### config.mk
export PLATFORM = asap7
export DESIGN_NAME = e203_clkgate_ctrl
export DESIGN_NICKNAME = d
export VERILOG_FILES = /design/src/rtl/e203_clkgate_ctrl.sv
export SDC_FILE = /design/constraint.sdc
export NUM_CORES = 1
export LEC_CHECK = 0
export ABC_AREA = 1
export BUFFER_PORTS_ARGS = -buffer_cell BUFx4_ASAP7_75t_R
export CAP_MARGIN = 20
export CORE_MARGIN = 1
export CORE_UTILIZATION = 40
export CORNER = BC
export DETAILED_ROUTE_END_ITERATION = 10
export PLACE_DENSITY_LB_ADDON = 0.15
export SYNTH_ARGS = -nofsm -noshare
export SYNTH_HDL_FRONTEND = slang
export SYNTH_SLANG_ARGS = --single-unit
### constraint.sdc
# times in ps, capacitances in fF
create_clock -name clk -period 180 [get_ports clk]
set_input_delay 18 -clock clk [delete_from_list [all_inputs] [get_ports clk]]
set_output_delay 18 -clock clk [all_outputs]
set_load 2 [all_outputs]
### src/rtl/e203_clkgate_ctrl.sv
// Per-unit clock-gating controller: idle-timeout gate-off, request-driven wake with settle delay.
// Optional all-off cycle statistics counter enabled by E203_CLKGATE_CTRL_STAT_EN.
module e203_clkgate_ctrl #(
  parameter int unsigned N_UNIT   = 4,
  parameter int unsigned IDLE_CYC = 16,
  parameter int unsigned WAKE_CYC = 2
) (
  input  logic              clk,
  input  logic              rst_n,
  input  logic              test_mode,
  input  logic [N_UNIT-1:0] force_on,
  input  logic [N_UNIT-1:0] unit_busy,
  input  logic [N_UNIT-1:0] wake_req,
  output logic [N_UNIT-1:0] wake_rdy,
  output logic [N_UNIT-1:0] clock_en,
  output logic              all_off,
  input  logic              stat_clr,
  output logic [31:0]       gated_cnt
);

  localparam int unsigned MAX_CYC = (IDLE_CYC > WAKE_CYC) ? IDLE_CYC : WAKE_CYC;
  localparam int unsigned CNT_W   = $clog2(MAX_CYC + 1);

  typedef enum logic [1:0] {
    ST_ON   = 2'd0,
    ST_OFF  = 2'd1,
    ST_WAKE = 2'd2
  } state_e;

  logic [N_UNIT-1:0] w_off;

  for (genvar gi = 0; gi < N_UNIT; gi++) begin : g_unit
    state_e           r_state;
    state_e           w_state_nxt;
    logic [CNT_W-1:0] r_cnt;
    logic [CNT_W-1:0] w_cnt_nxt;
    logic             w_idle;

    assign w_idle = ~(unit_busy[gi] | wake_req[gi] | force_on[gi] | test_mode);

    always_ff @(posedge clk) begin
      if (!rst_n) begin
        r_state <= ST_ON;
        r_cnt   <= '0;
      end else begin
        r_state <= w_state_nxt;
        r_cnt   <= w_cnt_nxt;
      end
    end

    // Shared counter: idle run length in ON, settle time in WAKE.
    always_comb begin
      w_state_nxt = r_state;
      w_cnt_nxt   = r_cnt;
      case (r_state)
        ST_ON: begin
          if (!w_idle) begin
            w_cnt_nxt = '0;
          end else if (r_cnt == CNT_W'(IDLE_CYC - 1)) begin
            w_state_nxt = ST_OFF;
            w_cnt_nxt   = '0;
          end else begin
            w_cnt_nxt = r_cnt + CNT_W'(1);
          end
        end
        ST_OFF: begin
          if (!w_idle) begin
            w_state_nxt = ST_WAKE;
            w_cnt_nxt   = '0;
          end
        end
        ST_WAKE: begin
          if (r_cnt == CNT_W'(WAKE_CYC - 1)) begin
            w_state_nxt = ST_ON;
            w_cnt_nxt   = '0;
          end else begin
            w_cnt_nxt = r_cnt + CNT_W'(1);
          end
        end
        default: begin
          w_state_nxt = ST_ON;
          w_cnt_nxt   = '0;
        end
      endcase
    end

    // Decoded straight from state flops so the gating enable cannot glitch.
    assign w_off[gi]    = (r_state == ST_OFF);
    assign clock_en[gi] = ~w_off[gi] | test_mode;
    assign wake_rdy[gi] = (r_state == ST_ON);
  end

  assign all_off = (&w_off) & ~test_mode;

`ifdef E203_CLKGATE_CTRL_STAT_EN
  logic [31:0] r_gated_cnt;

  // Clear wins over increment; count saturates.
  always_ff @(posedge clk) begin
    if (!rst_n) begin
      r_gated_cnt <= '0;
    end else if (stat_clr) begin
      r_gated_cnt <= '0;
    end else if (all_off && (r_gated_cnt != 32'hFFFF_FFFF)) begin
      r_gated_cnt <= r_gated_cnt + 32'd1;
    end
  end

  assign gated_cnt = r_gated_cnt;
`else
  logic w_unused_stat_clr;

  assign w_unused_stat_clr = stat_clr;
  assign gated_cnt         = '0;
`endif

endmodule

After elaboration in Yosys (flattened, before gate mapping)

Index checks and enable logic that the tools add are counted.

Register bits: 28
Input bits: 16
Output and inout port bits: 41
Word-level logic and storage cells: 115

Add/sub/neg operators: 4
Equality and inequality tests: 32
Multiplexer cells: 40
Bitwise operators: 22
Reductions and logical operators: 9

Operators by type and width:

| operator            | count |
|---|---|
| $mux 5              | 16 |
| $pmux 5 s3          | 4 |
| $mux 2              | 16 |
| $pmux 2 s3          | 4 |
| $add 5x1->5 const B | 4 |
| $eq 5x1->1 const B  | 4 |
| $eq 5x4->1 const B  | 4 |
| $reduce_and 4->1    | 5 |
| $ne 2x1->1 const B  | 8 |
| $ne 2x2->1 const B  | 8 |
| $or 1x1->1          | 16 |
| $eq 2x1->1 const B  | 4 |
| $eq 2x2->1 const B  | 4 |
| $logic_not 2->1     | 4 |
| $not 1->1           | 5 |
| $and 1x1->1         | 1 |

Logic depth before layout (Yosys ltp)

Gate-level depths: netlist of the first run.

Depth after elaboration: 5
Mapped depth: 7
Depth with buffers taken out: 7

Least setup slack after synthesis of the first run

OpenSTA, ideal clock, no wires.

Kind: flip-flop to flip-flop
From: reg g_unit[0].r_state[1]
To: reg g_unit[0].r_cnt[3]
Library setup time: 15.1 ps
Arrival time: 130.8 ps
Required time: 164.9 ps
Slack: 34.1 ps
Cell stages (with the launch flop): 7
Path buffers: 0
Clock period less this slack: 145.9 ps
Cells stage by stage: DFFHQNx1 -> INVx2 -> NOR2x2 -> INVx1 -> OAI21x1 -> OA21x2 -> NOR2x2

Cells in the longest elaborated chain, start to end: 2
Elaborated cells between the ends (all ways): 5
Classes of those cells: eq/ne (3); mux (1); reduce/logical (1)

Ends and longest elaborated chain:

| item                                     | RTL line | RTL |
|---|---|---|
| start: declaration                       | 33       | `state_e r_state;` |
| start signal: assignment                 | 46       | `r_state <= w_state_nxt;` |
| $eq 2x2->1, or another cell as far along | 55       | `case (r_state)` |
| $pmux 5 s3 or $ne 2x1->1 (tied branches) | -        |  |
| end signal: assignment                   | 47       | `r_cnt <= w_cnt_nxt;` |
| end: declaration                         | 35       | `logic [CNT_W-1:0] r_cnt;` |

Parallel ways exist; a longest one is shown, timed or not.
A chain may end at the register's enable or synchronous reset.

Worst setup path in the final report of the first run

From: reg g_unit[0].r_state[1]
To: out all_off

Cells in the longest elaborated chain, start to end: 3

Ends and longest elaborated chain:

| item             | RTL line | RTL |
|---|---|---|
| $eq 2x1->1       | 88       | `assign w_off[gi] = (r_state == ST_OFF);` |
| $reduce_and 4->1 | 93       | `assign all_off = (&w_off) & ~test_mode;` |
| $and 1x1->1      | 93       |  |
| end: declaration | 16       | `output logic all_off,` |

Every way passes these cells.

==> impl_metrics.toml, run 1 <==
[run_status]
outcome = "finished clean"

[synthesis]
yosys_warns = 1
synth_comb_area_leader = "simple AND/OR/NAND/NOR gates"
synth_fa_ha_area_frac = 0
netlist_area_um2 = 30.8
yosys.area_share.xor_xnor = 0.0374
syn_inst = 263
post_syn_area_per_cell_um2 = 0.117
synth-simple-area-share = 0.364
yosys_register_bits = 28
synth.top_cell.area_share = 0.265
synth_top_cells_by_area = "DFFHQNx1_ASAP7_75t_R (27%), NAND2x1_ASAP7_75t_R (11%), BUFx2_ASAP7_75t_R (8.5%), AOI21x1_ASAP7_75t_R (8.3%), NOR2x1_ASAP7_75t_R (6.8%)"
synthDistinctLibCells = 28
synth_compound_gate_area_share = 0.190
synthDominantAreaCellType = "DFFHQNx1_ASAP7_75t_R"
synth-seq-area-share = 0.265

[finish]
fraction_of_final_layout_cells_with_drive_strength_greater_than_1 = 0.288
finalNetCount = 316
area.growth.synth_to_final_pct = 15.1
final_cells = 363
antennaDiodeCount = 0

[detailed_routing]
m4WireLength_um = 54
post-route-drc-count = 0
dr.pass1.iters = 2
wl_m3_um = 220
drt_iter0_markers = 21
drtAntennaViolNets = 0
wirelength_m2_um = 209
postRouteWirelength_um = 503
detail_route.vias_per_cell = 5.28
via_count = 1915
post_drt_wl_per_cell_um = 1.39

[cts]
path_clk_slew_ps = 37
clock_latency_ps = 39
cts-hold-fix-buffers = 0
clock-root-buffer = "BUFx2_ASAP7_75t_R"
cts_buffers = 3
clkSinkCount = 28
cts-root-to-sink-buffers = 2
clock_tree.htree_level_count = 1
clock_tree_from_tritoncts = "done"

[grt]
globalRoute.busiestLayer = "M2"
groute.layer.m4.usage = 0.0210
grt-ovfl-total = 0
via_count_of_the_first_global_routing_pass = 1956
gr-usage-all-layers = 0.0576
global_route.usage.m2 = 0.136
global_route_wire_length_before_repair_um = 857
global_route.usage.m3 = 0.106
maximum_number_of_pins_on_one_net_before_global_route_repair = 16

[timing]
tns_ps = 0
final.min_clock_period_ps = 174
share_of_the_cycle_needed_by_the_critical_path_after_routing = 0.969
worst_slew_margin_rel = 0.866
unrepaired_setup_endpoints_after_global_routing = "false"
timing.final.setup_violations = 0
final-max-slew-violation-count = 0
hold_ws_ps = 2.63
worst_clock_skew_ps = 3.28
tightest_slew_ps = 42.7
achievable-frequency_mhz = 5740
final_hold_viols = 0

[setup_path]
crit_type = "register to output port"
crit_path_end_kind = "output port"
crit_slowest_cell = "DFFHQNx1_ASAP7_75t_R"
reg2reg_slack_ps = 25
critical_path.max_fanout = 2
max_stage_delay_ps = 47
worstReg2RegStart = "g_unit[3].r_state[1]"
cp.arrival_ps = 156
crit_path_cell_trace = "INVx2 -> NOR2x2 -> AND5x1 -> BUFx4"
r2r_cells = 8
startpoint_type = "register"
worst_ep_required_time_ps = 162
critical_path.reg2reg.endpoint = "g_unit[3].r_cnt[3]"

[die]
io_pins = 57
core-area_um2 = 75.6
start_util = 0.408
die_height_um = 10.8
die_outline_area_um2 = 116
fp-row-count = 32
fp.dieW_um = 10.8

[flow_run]
maxCapViolCount = 0

[worst_hold_path]
holdPathStages = 2
hold_path_startpoint = "rst_n"
hp-class = "input port to register"
worst_hold_path.endpoint = "g_unit[3].r_state[1]"

[placed_design]
buffer_ports.inserted = 23
dpl.cell_count = 348
place.detailed.hpwl_um = 400
globalplace.congestion = 0.528

[power_and_ir_drop]
pwr_per_cell_area_nw_per_um2 = 11500
worst_ir_drop_vdd_uv = 3900
p_leak_nw = 22.9
worst max-delay path, delay by kind of cell, from the launching register on:
family	cells	cell delay, ps
flip-flops	1	47
buffers and inverters	2	31
AND/OR/NAND/NOR	2	39
cells in the mapped netlist:
cell type,n
AND2x2_ASAP7_75t_R,6
AND2x4_ASAP7_75t_R,1
AND3x1_ASAP7_75t_R,5
AND5x1_ASAP7_75t_R,1
AO21x1_ASAP7_75t_R,6
AOI211x1_ASAP7_75t_R,6
AOI21x1_ASAP7_75t_R,22
BUFx2_ASAP7_75t_R,36
BUFx3_ASAP7_75t_R,2
BUFx4f_ASAP7_75t_R,1
DFFHQNx1_ASAP7_75t_R,28
INVx1_ASAP7_75t_R,29
INVx2_ASAP7_75t_R,2
INVx3_ASAP7_75t_R,1
NAND2x1_ASAP7_75t_R,40
NAND2x2_ASAP7_75t_R,2
NAND3x1_ASAP7_75t_R,9
NAND3x2_ASAP7_75t_R,1
NOR2x1_ASAP7_75t_R,24
NOR2x2_ASAP7_75t_R,10
NOR3x1_ASAP7_75t_R,3
OA211x2_ASAP7_75t_R,1
OA21x2_ASAP7_75t_R,3
OAI21x1_ASAP7_75t_R,11
OR2x2_ASAP7_75t_R,5
TIELOx1_ASAP7_75t_R,1
XNOR2x1_ASAP7_75t_R,2
XOR2x2_ASAP7_75t_R,5
metal layers:
metal  part of all wire  vias to the layer above
M7                    0                        -
M6                    0                        0
M5                0.038                        0
M4                 0.11                       24
M3                 0.44                       88
M2                 0.42                      975
M1                    -                      828
cell type report:
| type | count | area, um2 |
|---|---|---|
| flip-flops and latches | 28 | 8.21 |
| fillers | 441 | 40.1 |
| inverters | 32 | 1.47 |
| repair buffers | 40 | 3.89 |
| multi-input cells | 163 | 18.3 |
| well taps | 64 | 1.87 |
| tie cells | 32 | 1.40 |
| clock buffers | 4 | 0.335 |
layout by cell type, fill, tap and decap left out, drive strengths merged:
cell     n
NAND3   10
OA21     3
XNOR2    2
BUF     44
AND2     7
AOI21   22
OAI21   11
AND3     5
AO21     6
INV     32
AOI211   6
AND5     1
DFFHQN  28
TIELO   32
NOR3     3
OR2      5
XOR2     5
NAND2   42
OA211    1
NOR2    34
power by group:
group	switching (mW)	internal, mW	total [mW]
Combinational	0.0396	0.0214	0.0610
Clock	0.0754	0.0364	0.112
Sequential	0.00160	0.235	0.237
registers in the layout (all words and copies together), names as in the netlist:
| register | cells |
|---|---|
| g_unit.r_state | 8 |
| g_unit.r_cnt | 20 |
how the worst max path moves through the flow:
stage                               from            endpoint  depth (start not counted)  slack (ps)
floorplan           g_unit[0].r_state[1]  g_unit[0].r_cnt[3]                          6          34
global placement      g_unit[2].r_cnt[0]  g_unit[2].r_cnt[4]                          6          32
detailed placement    g_unit[2].r_cnt[0]  g_unit[2].r_cnt[4]                          6          32
CTS                 g_unit[1].r_state[1]             all_off                          4           4
global route        g_unit[0].r_state[1]             all_off                          4           1
finish              g_unit[0].r_state[1]             all_off                          4           6
per-stage QoR:
| step | util | setup WS, ps | instance area [um2] | total power, mW |
|---|---|---|---|---|
| after CTS | 0.469 | 4.28 | 35.4 | 0.414 |
| after detailed placement | 0.450 | 32.4 | 34.0 | 0.307 |
| after global placement | 0.450 | 32.0 | 34.0 | 0.307 |
| after floorplan | - | 34.1 | 32.2 | 0.304 |
| after global routing | 0.469 | 0.981 | 35.5 | 0.422 |
| final | 0.469 | 5.67 | 35.5 | 0.409 |
cells by family after synthesis:
group,Yosys count
AND/OR/NAND/NOR,107
buffers and inverters,71
AO/OA/AOI/OAI,49
flip-flops,28
XOR/XNOR,7
other,1
what timing repair did:
item,CTS,global route
setup endpoints to repair,2,1
setup buffers,11,0
gates resized for setup,4,1
(Power assumes the default switching activity.)
==> inputs of run 2 (changes only) <==
--- a/config.mk
+++ b/config.mk
@@ -12,6 +12,7 @@
 export CORE_UTILIZATION = 40
 export CORNER = BC
 export DETAILED_ROUTE_END_ITERATION = 10
+export MAX_ROUTING_LAYER = M5
 export PLACE_DENSITY_LB_ADDON = 0.15
 export SYNTH_ARGS = -nofsm -noshare
 export SYNTH_HDL_FRONTEND = slang
==> constraint.sdc (replaced) <==
# times in ps, capacitances in fF
create_clock -name clk -period 145 [get_ports clk]
set_input_delay 14.5 -clock clk [delete_from_list [all_inputs] [get_ports clk]]
set_output_delay 14.5 -clock clk [all_outputs]
set_load 2 [all_outputs]
==> run 2 against run 1 <==
The run now ends with setup timing unresolved; combinational power increased by 33%; cell count increased by 6.1%; die area unchanged; clock-buffer cell count decreased by 1; core utilization increased by 5.2 points; critical endpoint is now clock_en[0]; largest cell class unchanged.
==> impl_metrics.toml, run 2 (synthesis results as in run 1) <==
[timing]
final.min_clock_period_ps = 165
achievable-frequency_mhz = 6050
hold_ws_ps = 8.45
final_hold_viols = 0
worst_clock_skew_ps = 3.53
share_of_the_cycle_needed_by_the_critical_path_after_routing = 1.14
timing.final.setup_violations = 17
worst_slew_margin_rel = 0.839
unrepaired_setup_endpoints_after_global_routing = "true"
final_critical_path_setup_slack_ps = -20.3
tightest_slew_ps = 51.6
final-max-slew-violation-count = 0
tns_ps = -162

[finish]
reg_with_most_ffs = "g_unit.r_cnt"
final_cells = 385
finalNetCount = 338
mostFrequentLayoutCell = "NAND2x1_ASAP7_75t_R"
largest_register_ff_count = 20
fraction_of_final_layout_cells_with_drive_strength_greater_than_1 = 0.377
largest_registers = "g_unit.r_cnt x20, g_unit.r_state x8"
nFillCells = 432
antennaDiodeCount = 0
most-common-layout-cells = "NAND2x1_ASAP7_75t_R (36), TIELOx1_ASAP7_75t_R (32), BUFx3_ASAP7_75t_R (28), DFFHQNx1_ASAP7_75t_R (27), INVx1_ASAP7_75t_R (23)"
area.growth.synth_to_final_pct = 27.9

[setup_path]
critical_path.max_fanout = 2
crit_slowest_cell = "DFFHQNx2_ASAP7_75t_R"
cp.arrival_ps = 151
startpoint_type = "register"
worst_ep_required_time_ps = 131
crit_type = "register to output port"
max_stage_delay_ps = 52
crit_path_end_kind = "output port"
r2r_cells = 8
path_common_cell = "BUFx6f_ASAP7_75t_R"
crit_buf_inv = 3
crit_path_cell_trace = "INVx2 -> NOR2x2 -> BUFx6f -> NAND2x2 -> BUFx6f"
critPathTopFamily = "flip-flops"
reg2reg_slack_ps = -15
cp_num_cells = 5

[placed_design]
place.detailed.hpwl_um = 410
buffer_ports.inserted = 23
dpl.cell_count = 359
globalplace.congestion = 0.535

[cts]
clock_latency_ps = 40
clock_tree_from_tritoncts = "done"
cts-root-to-sink-buffers = 2
clkSinkCount = 28
clock-root-buffer = "BUFx2_ASAP7_75t_R"
path_clk_slew_ps = 38
cts_buffers = 3
clock_tree.htree_level_count = 1

[detailed_routing]
detail_route.vias_per_cell = 5.32
post_drt_wl_per_cell_um = 1.36
drt_iter0_markers = 16
post-route-drc-count = 0
drtAntennaViolNets = 0
postRouteWirelength_um = 524
dr.pass1.iters = 2
via_count = 2049

[grt]
global_route.usage.m2 = 0.124
via_count_of_the_first_global_routing_pass = 1974
global_route_wire_length_before_repair_um = 845
global_route.usage.m3 = 0.113
grt-ovfl-total = 0
groute.layer.m4.usage = 0.0217
gr-usage-all-layers = 0.0741
globalRoute.busiestLayer = "M2"
maximum_number_of_pins_on_one_net_before_global_route_repair = 17

[worst_hold_path]
hp-class = "input port to register"
holdPathStages = 3

[power_and_ir_drop]
clockPowerShare = 0.260
share_seq_of_total_power = 0.579
worst_ir_drop_vdd_uv = 5180
pwr_per_cell_area_nw_per_um2 = 12900
sw_frac_of_total = 0.303
internal_portion_of_total_power_mw = 0.353
p_leak_nw = 29.0
switching_power_mw = 0.154
power_share_of_the_combinational_group = 0.160

[die]
die_outline_area_um2 = 116
fp.dieW_um = 10.8
io_pins = 57
start_util = 0.408
core-area_um2 = 75.6
fp-row-count = 32
die_height_um = 10.8

[run_status]
outcome = "finished, violations left"
violated_checks = "setup timing"

[flow_run]
maxCapViolCount = 0
run 2: cell count changes in the layout (fill, tap and decap cells not counted), moves of 3 or more:
cell / previous run / this run
BUFx6f_ASAP7_75t_R: 1 / 17
BUFx3_ASAP7_75t_R: 16 / 28
BUFx4_ASAP7_75t_R: 23 / 14
INVx1_ASAP7_75t_R: 28 / 23
NAND2x1_ASAP7_75t_R: 40 / 36
NAND2x2_ASAP7_75t_R: 2 / 6
NAND3x1_ASAP7_75t_R: 9 / 5
NAND3x2_ASAP7_75t_R: 1 / 5
INVx2_ASAP7_75t_R: 3 / 6
run 2: worst reg2reg max path, stage by stage, from the launching register on:
cell and delay, ps:
DFFHQNx2_ASAP7_75t_R 52, INVx2_ASAP7_75t_R 12, NOR2x2_ASAP7_75t_R 10, BUFx6f_ASAP7_75t_R 16, BUFx6f_ASAP7_75t_R 15, INVx3_ASAP7_75t_R 7
OAI21x1_ASAP7_75t_R 13, XNOR2x1_ASAP7_75t_R 20, NOR2x1_ASAP7_75t_R 8
run 2: power groups by stage:
| stage | logic [mW] | registers (mW) | clock network (mW) |
|---|---|---|---|
| detailed placement | 0.0774 | 0.305 | 0 |
| floorplan | 0.0728 | 0.305 | 0 |
| global placement | 0.0774 | 0.305 | 0 |
| CTS | 0.0793 | 0.293 | 0.135 |
| global route | 0.0855 | 0.294 | 0.142 |
| finish | 0.0813 | 0.293 | 0.132 |
run 2: worst paths after layout:
check | to | from
worst max-delay path | clock_en[0] | g_unit[0].r_state[1]
worst min-delay path | g_unit[3].r_state[1] | rst_n
worst max register to register | g_unit[0].r_cnt[2] | g_unit[0].r_state[1]
worst min register to register | g_unit[3].r_cnt[0] | g_unit[3].r_cnt[0]
run 2: what timing repair did:
| item | in CTS | in global routing |
|---|---|---|
| gates resized for setup | 43 | 11 |
| pin swaps | 11 | 17 |
| setup buffers | 17 | 5 |
| endpoints found under the setup margin | 10 | 28 |
| hold buffers | 1 | 0 |
| hold endpoints to repair | 6 | 0 |
run 2: stage by stage:
step / instance area (um2) / setup slack (ps) / util / power, mW
final: 39.4 / -20.3 / 0.521 / 0.507
after CTS: 38.4 / -21.7 / 0.508 / 0.508
after detailed placement: 35.0 / 3.55 / 0.463 / 0.382
after global placement: 35.0 / 2.25 / 0.463 / 0.382
after global routing: 39.4 / -25.9 / 0.521 / 0.522
after floorplan: 32.2 / 0.519 / - / 0.378
run 2: final cells by class:
class	count	area, um2	area share
Clock inverter	1	0.0729	0.00185
Inverter	32	1.60	0.0407
Tie cell	32	1.40	0.0355
Multi-Input combinational cell	163	19.4	0.492
Sequential cell	28	8.18	0.208
Tap cell	64	1.87	0.0474
Timing Repair Buffer	62	6.66	0.169
Clock buffer	3	0.219	0.00555
run 2: layer usage:
metal  wire length [um]  vias to the layer above  share of wire
M1                    -                      870              -
M2                  208                     1063           0.40
M3                  251                       86           0.48
M4                   39                       30          0.074
M5                   24                        0          0.046
M6                    0                        0              0
M7                    0                        -              0
==> inputs of run 3 (changes only) <==
--- a/config.mk
+++ b/config.mk
@@ -7,11 +7,12 @@
 export LEC_CHECK = 0
 export ABC_AREA = 1
 export BUFFER_PORTS_ARGS = -buffer_cell BUFx4_ASAP7_75t_R
-export CAP_MARGIN = 20
 export CORE_MARGIN = 1
 export CORE_UTILIZATION = 40
 export CORNER = BC
+export CTS_BUF_LIST = BUFx2_ASAP7_75t_R
 export DETAILED_ROUTE_END_ITERATION = 10
+export HOLD_SLACK_MARGIN = 15.0
 export MAX_ROUTING_LAYER = M5
 export PLACE_DENSITY_LB_ADDON = 0.15
 export SYNTH_ARGS = -nofsm -noshare
==> run 3 against run 2 <==
The run still ends with setup timing unresolved; register-to-register slack is essentially flat; critical path depth did not move; highest routed layer unchanged; largest power group unchanged; first-iteration DRC count increased by 56%; critical path type unchanged; fmax about the same; setup slack improved by 0.15 ps; clock power barely moved; final area up 0.67%; total power grew 0.66%; non-clock buffer count is 8 higher; global-route usage is 0.28 points higher; clock-buffer cell count is the same; core utilization increased by 0.35 points.
==> impl_metrics.toml, run 3 (synthesis results as in run 1) <==
[run_status]
outcome = "finished, violations left"
violated_checks = "setup timing"

[detailed_routing]
drtAntennaViolNets = 0
dr.pass1.iters = 2
postRouteWirelength_um = 541
post_drt_wl_per_cell_um = 1.38
post-route-drc-count = 0
drt_iter0_markers = 25
detail_route.vias_per_cell = 5.31
via_count = 2086

[placed_design]
place.detailed.hpwl_um = 410
dp_slack_ps = 3.55
dpl.cell_count = 359
globalplace.congestion = 0.535
post_dp_cell_area_um2 = 35.0
buffer_ports.inserted = 23

[grt]
maximum_number_of_pins_on_one_net_before_global_route_repair = 17
gr-usage-all-layers = 0.0769
global_route_wire_length_before_repair_um = 877
grt-ovfl-total = 0
via_count_of_the_first_global_routing_pass = 2015

[finish]
nFillCells = 440
most-common-layout-cells = "NAND2x1_ASAP7_75t_R (36), TIELOx1_ASAP7_75t_R (32), BUFx3_ASAP7_75t_R (29), DFFHQNx1_ASAP7_75t_R (27)"
mostFrequentLayoutCell = "NAND2x1_ASAP7_75t_R"
final_cells = 393
reg_with_most_ffs = "g_unit.r_cnt"
largest_register_ff_count = 20
largest_registers = "g_unit.r_cnt x20, g_unit.r_state x8"
finish.instance_area_um2 = 39.7
area.growth.synth_to_final_pct = 28.7
antennaDiodeCount = 0
fin_util = 0.525
fraction_of_final_layout_cells_with_drive_strength_greater_than_1 = 0.386
finalNetCount = 346

[cts]
clock_tree_from_tritoncts = "done"
cts-root-to-sink-buffers = 2
clkSinkCount = 28
clock-root-buffer = "BUFx2_ASAP7_75t_R"
clock_latency_ps = 40
cts_buffers = 3
path_clk_slew_ps = 38
clock_tree.htree_level_count = 1

[flow_run]
maxCapViolCount = 0

[timing]
achievable-frequency_mhz = 6050
worst_slew_margin_rel = 0.839
tightest_slew_ps = 51.6
hold_ws_ps = 17.3
final-max-slew-violation-count = 0
unrepaired_setup_endpoints_after_global_routing = "true"
final.min_clock_period_ps = 165
final_critical_path_setup_slack_ps = -20.2
timing.final.setup_violations = 18
share_of_the_cycle_needed_by_the_critical_path_after_routing = 1.14
tns_ps = -168
worst_clock_skew_ps = 3.45
final_hold_viols = 0

[setup_path]
startpoint_type = "register"
path_common_cell = "BUFx6f_ASAP7_75t_R"
max_stage_delay_ps = 51
crit_slowest_cell = "DFFHQNx2_ASAP7_75t_R"
worst_ep_required_time_ps = 131
critical_path.max_fanout = 2
crit_path_cell_trace = "INVx2 -> NOR2x2 -> BUFx6f -> NAND2x2 -> BUFx6f"
crit_type = "register to output port"
crit_path_end_kind = "output port"
cp.arrival_ps = 151

[power_and_ir_drop]
p_leak_nw = 28.9
report.power.total_mw = 0.510
worst_ir_drop_vdd_uv = 5000
pwr_per_cell_area_nw_per_um2 = 12900

[die]
die_height_um = 10.8
die_outline_area_um2 = 116
io_pins = 57
fp.dieW_um = 10.8
core-area_um2 = 75.6
start_util = 0.408
fp-row-count = 32

[worst_hold_path]
hp-class = "input port to register"
[run 3: cell types whose count changed in the layout (fill, tap and decap cells not counted)]
cell                 change
BUFx6f_ASAP7_75t_R       -3
NAND3x1_ASAP7_75t_R      +1
NOR2x2_ASAP7_75t_R       -1
NOR2x1_ASAP7_75t_R       +1
BUFx2_ASAP7_75t_R        +8
BUFx3_ASAP7_75t_R        +1
BUFx4f_ASAP7_75t_R       +2
NAND3x2_ASAP7_75t_R      -1
INVx3_ASAP7_75t_R        +1
INVx4_ASAP7_75t_R        -1
[run 3: worst paths after layout]
check,startpoint,end,slack (ps),depth (start not counted)
max reg2reg,g_unit[0].r_state[1],g_unit[0].r_cnt[2],-15,8
min,force_on[1],g_unit[1].r_cnt[1],17,5
max,g_unit[0].r_state[1],clock_en[0],-20,5
min reg2reg,g_unit[3].r_cnt[0],g_unit[3].r_cnt[0],43,1
[run 3: critical path: cells and delay by family, from the launching register on]
| kind | cells | cell delay [ps] |
|---|---|---|
| flops | 1 | 51 |
| simple gates | 2 | 18 |
| buf+inv | 3 | 40 |
[run 3: power breakdown]
group,total (mW),internal [mW],leakage [nW],switching (mW)
clock,0.131,0.0330,0.179,0.0977
sequential,0.293,0.292,4.66,0.00157
combinational,0.0859,0.0317,24.0,0.0542
total,0.510,0.357,28.9,0.153
[run 3: metal layers]
layer  track usage  share of wire  vias up  wire, um
M7               -              0        -         0
M6               -              0        0         0
M5          0.0185          0.044        0        24
M4          0.0228          0.072       30        39
M3           0.120           0.48       82       260
M2           0.126           0.40     1088       217
M1               -              -      886         -
[run 3: final cells by class]
type / count / area, um2 / area share
clock inverters: 1 / 0.0729 / 0.00184
tie cells: 32 / 1.40 / 0.0353
well taps: 64 / 1.87 / 0.0471
clock buffers: 3 / 0.219 / 0.00551
flip-flops and latches: 28 / 8.18 / 0.206
repair buffers: 70 / 7.13 / 0.180
inverters: 32 / 1.59 / 0.0401
multi-input cells: 163 / 19.2 / 0.484
[run 3: repair_timing]
action,CTS,global route
setup buffers,17,5
pin swaps,11,12
setup endpoints to repair,10,28
hold endpoints to repair,14,0
hold buffers,9,0
gates resized for setup,43,5
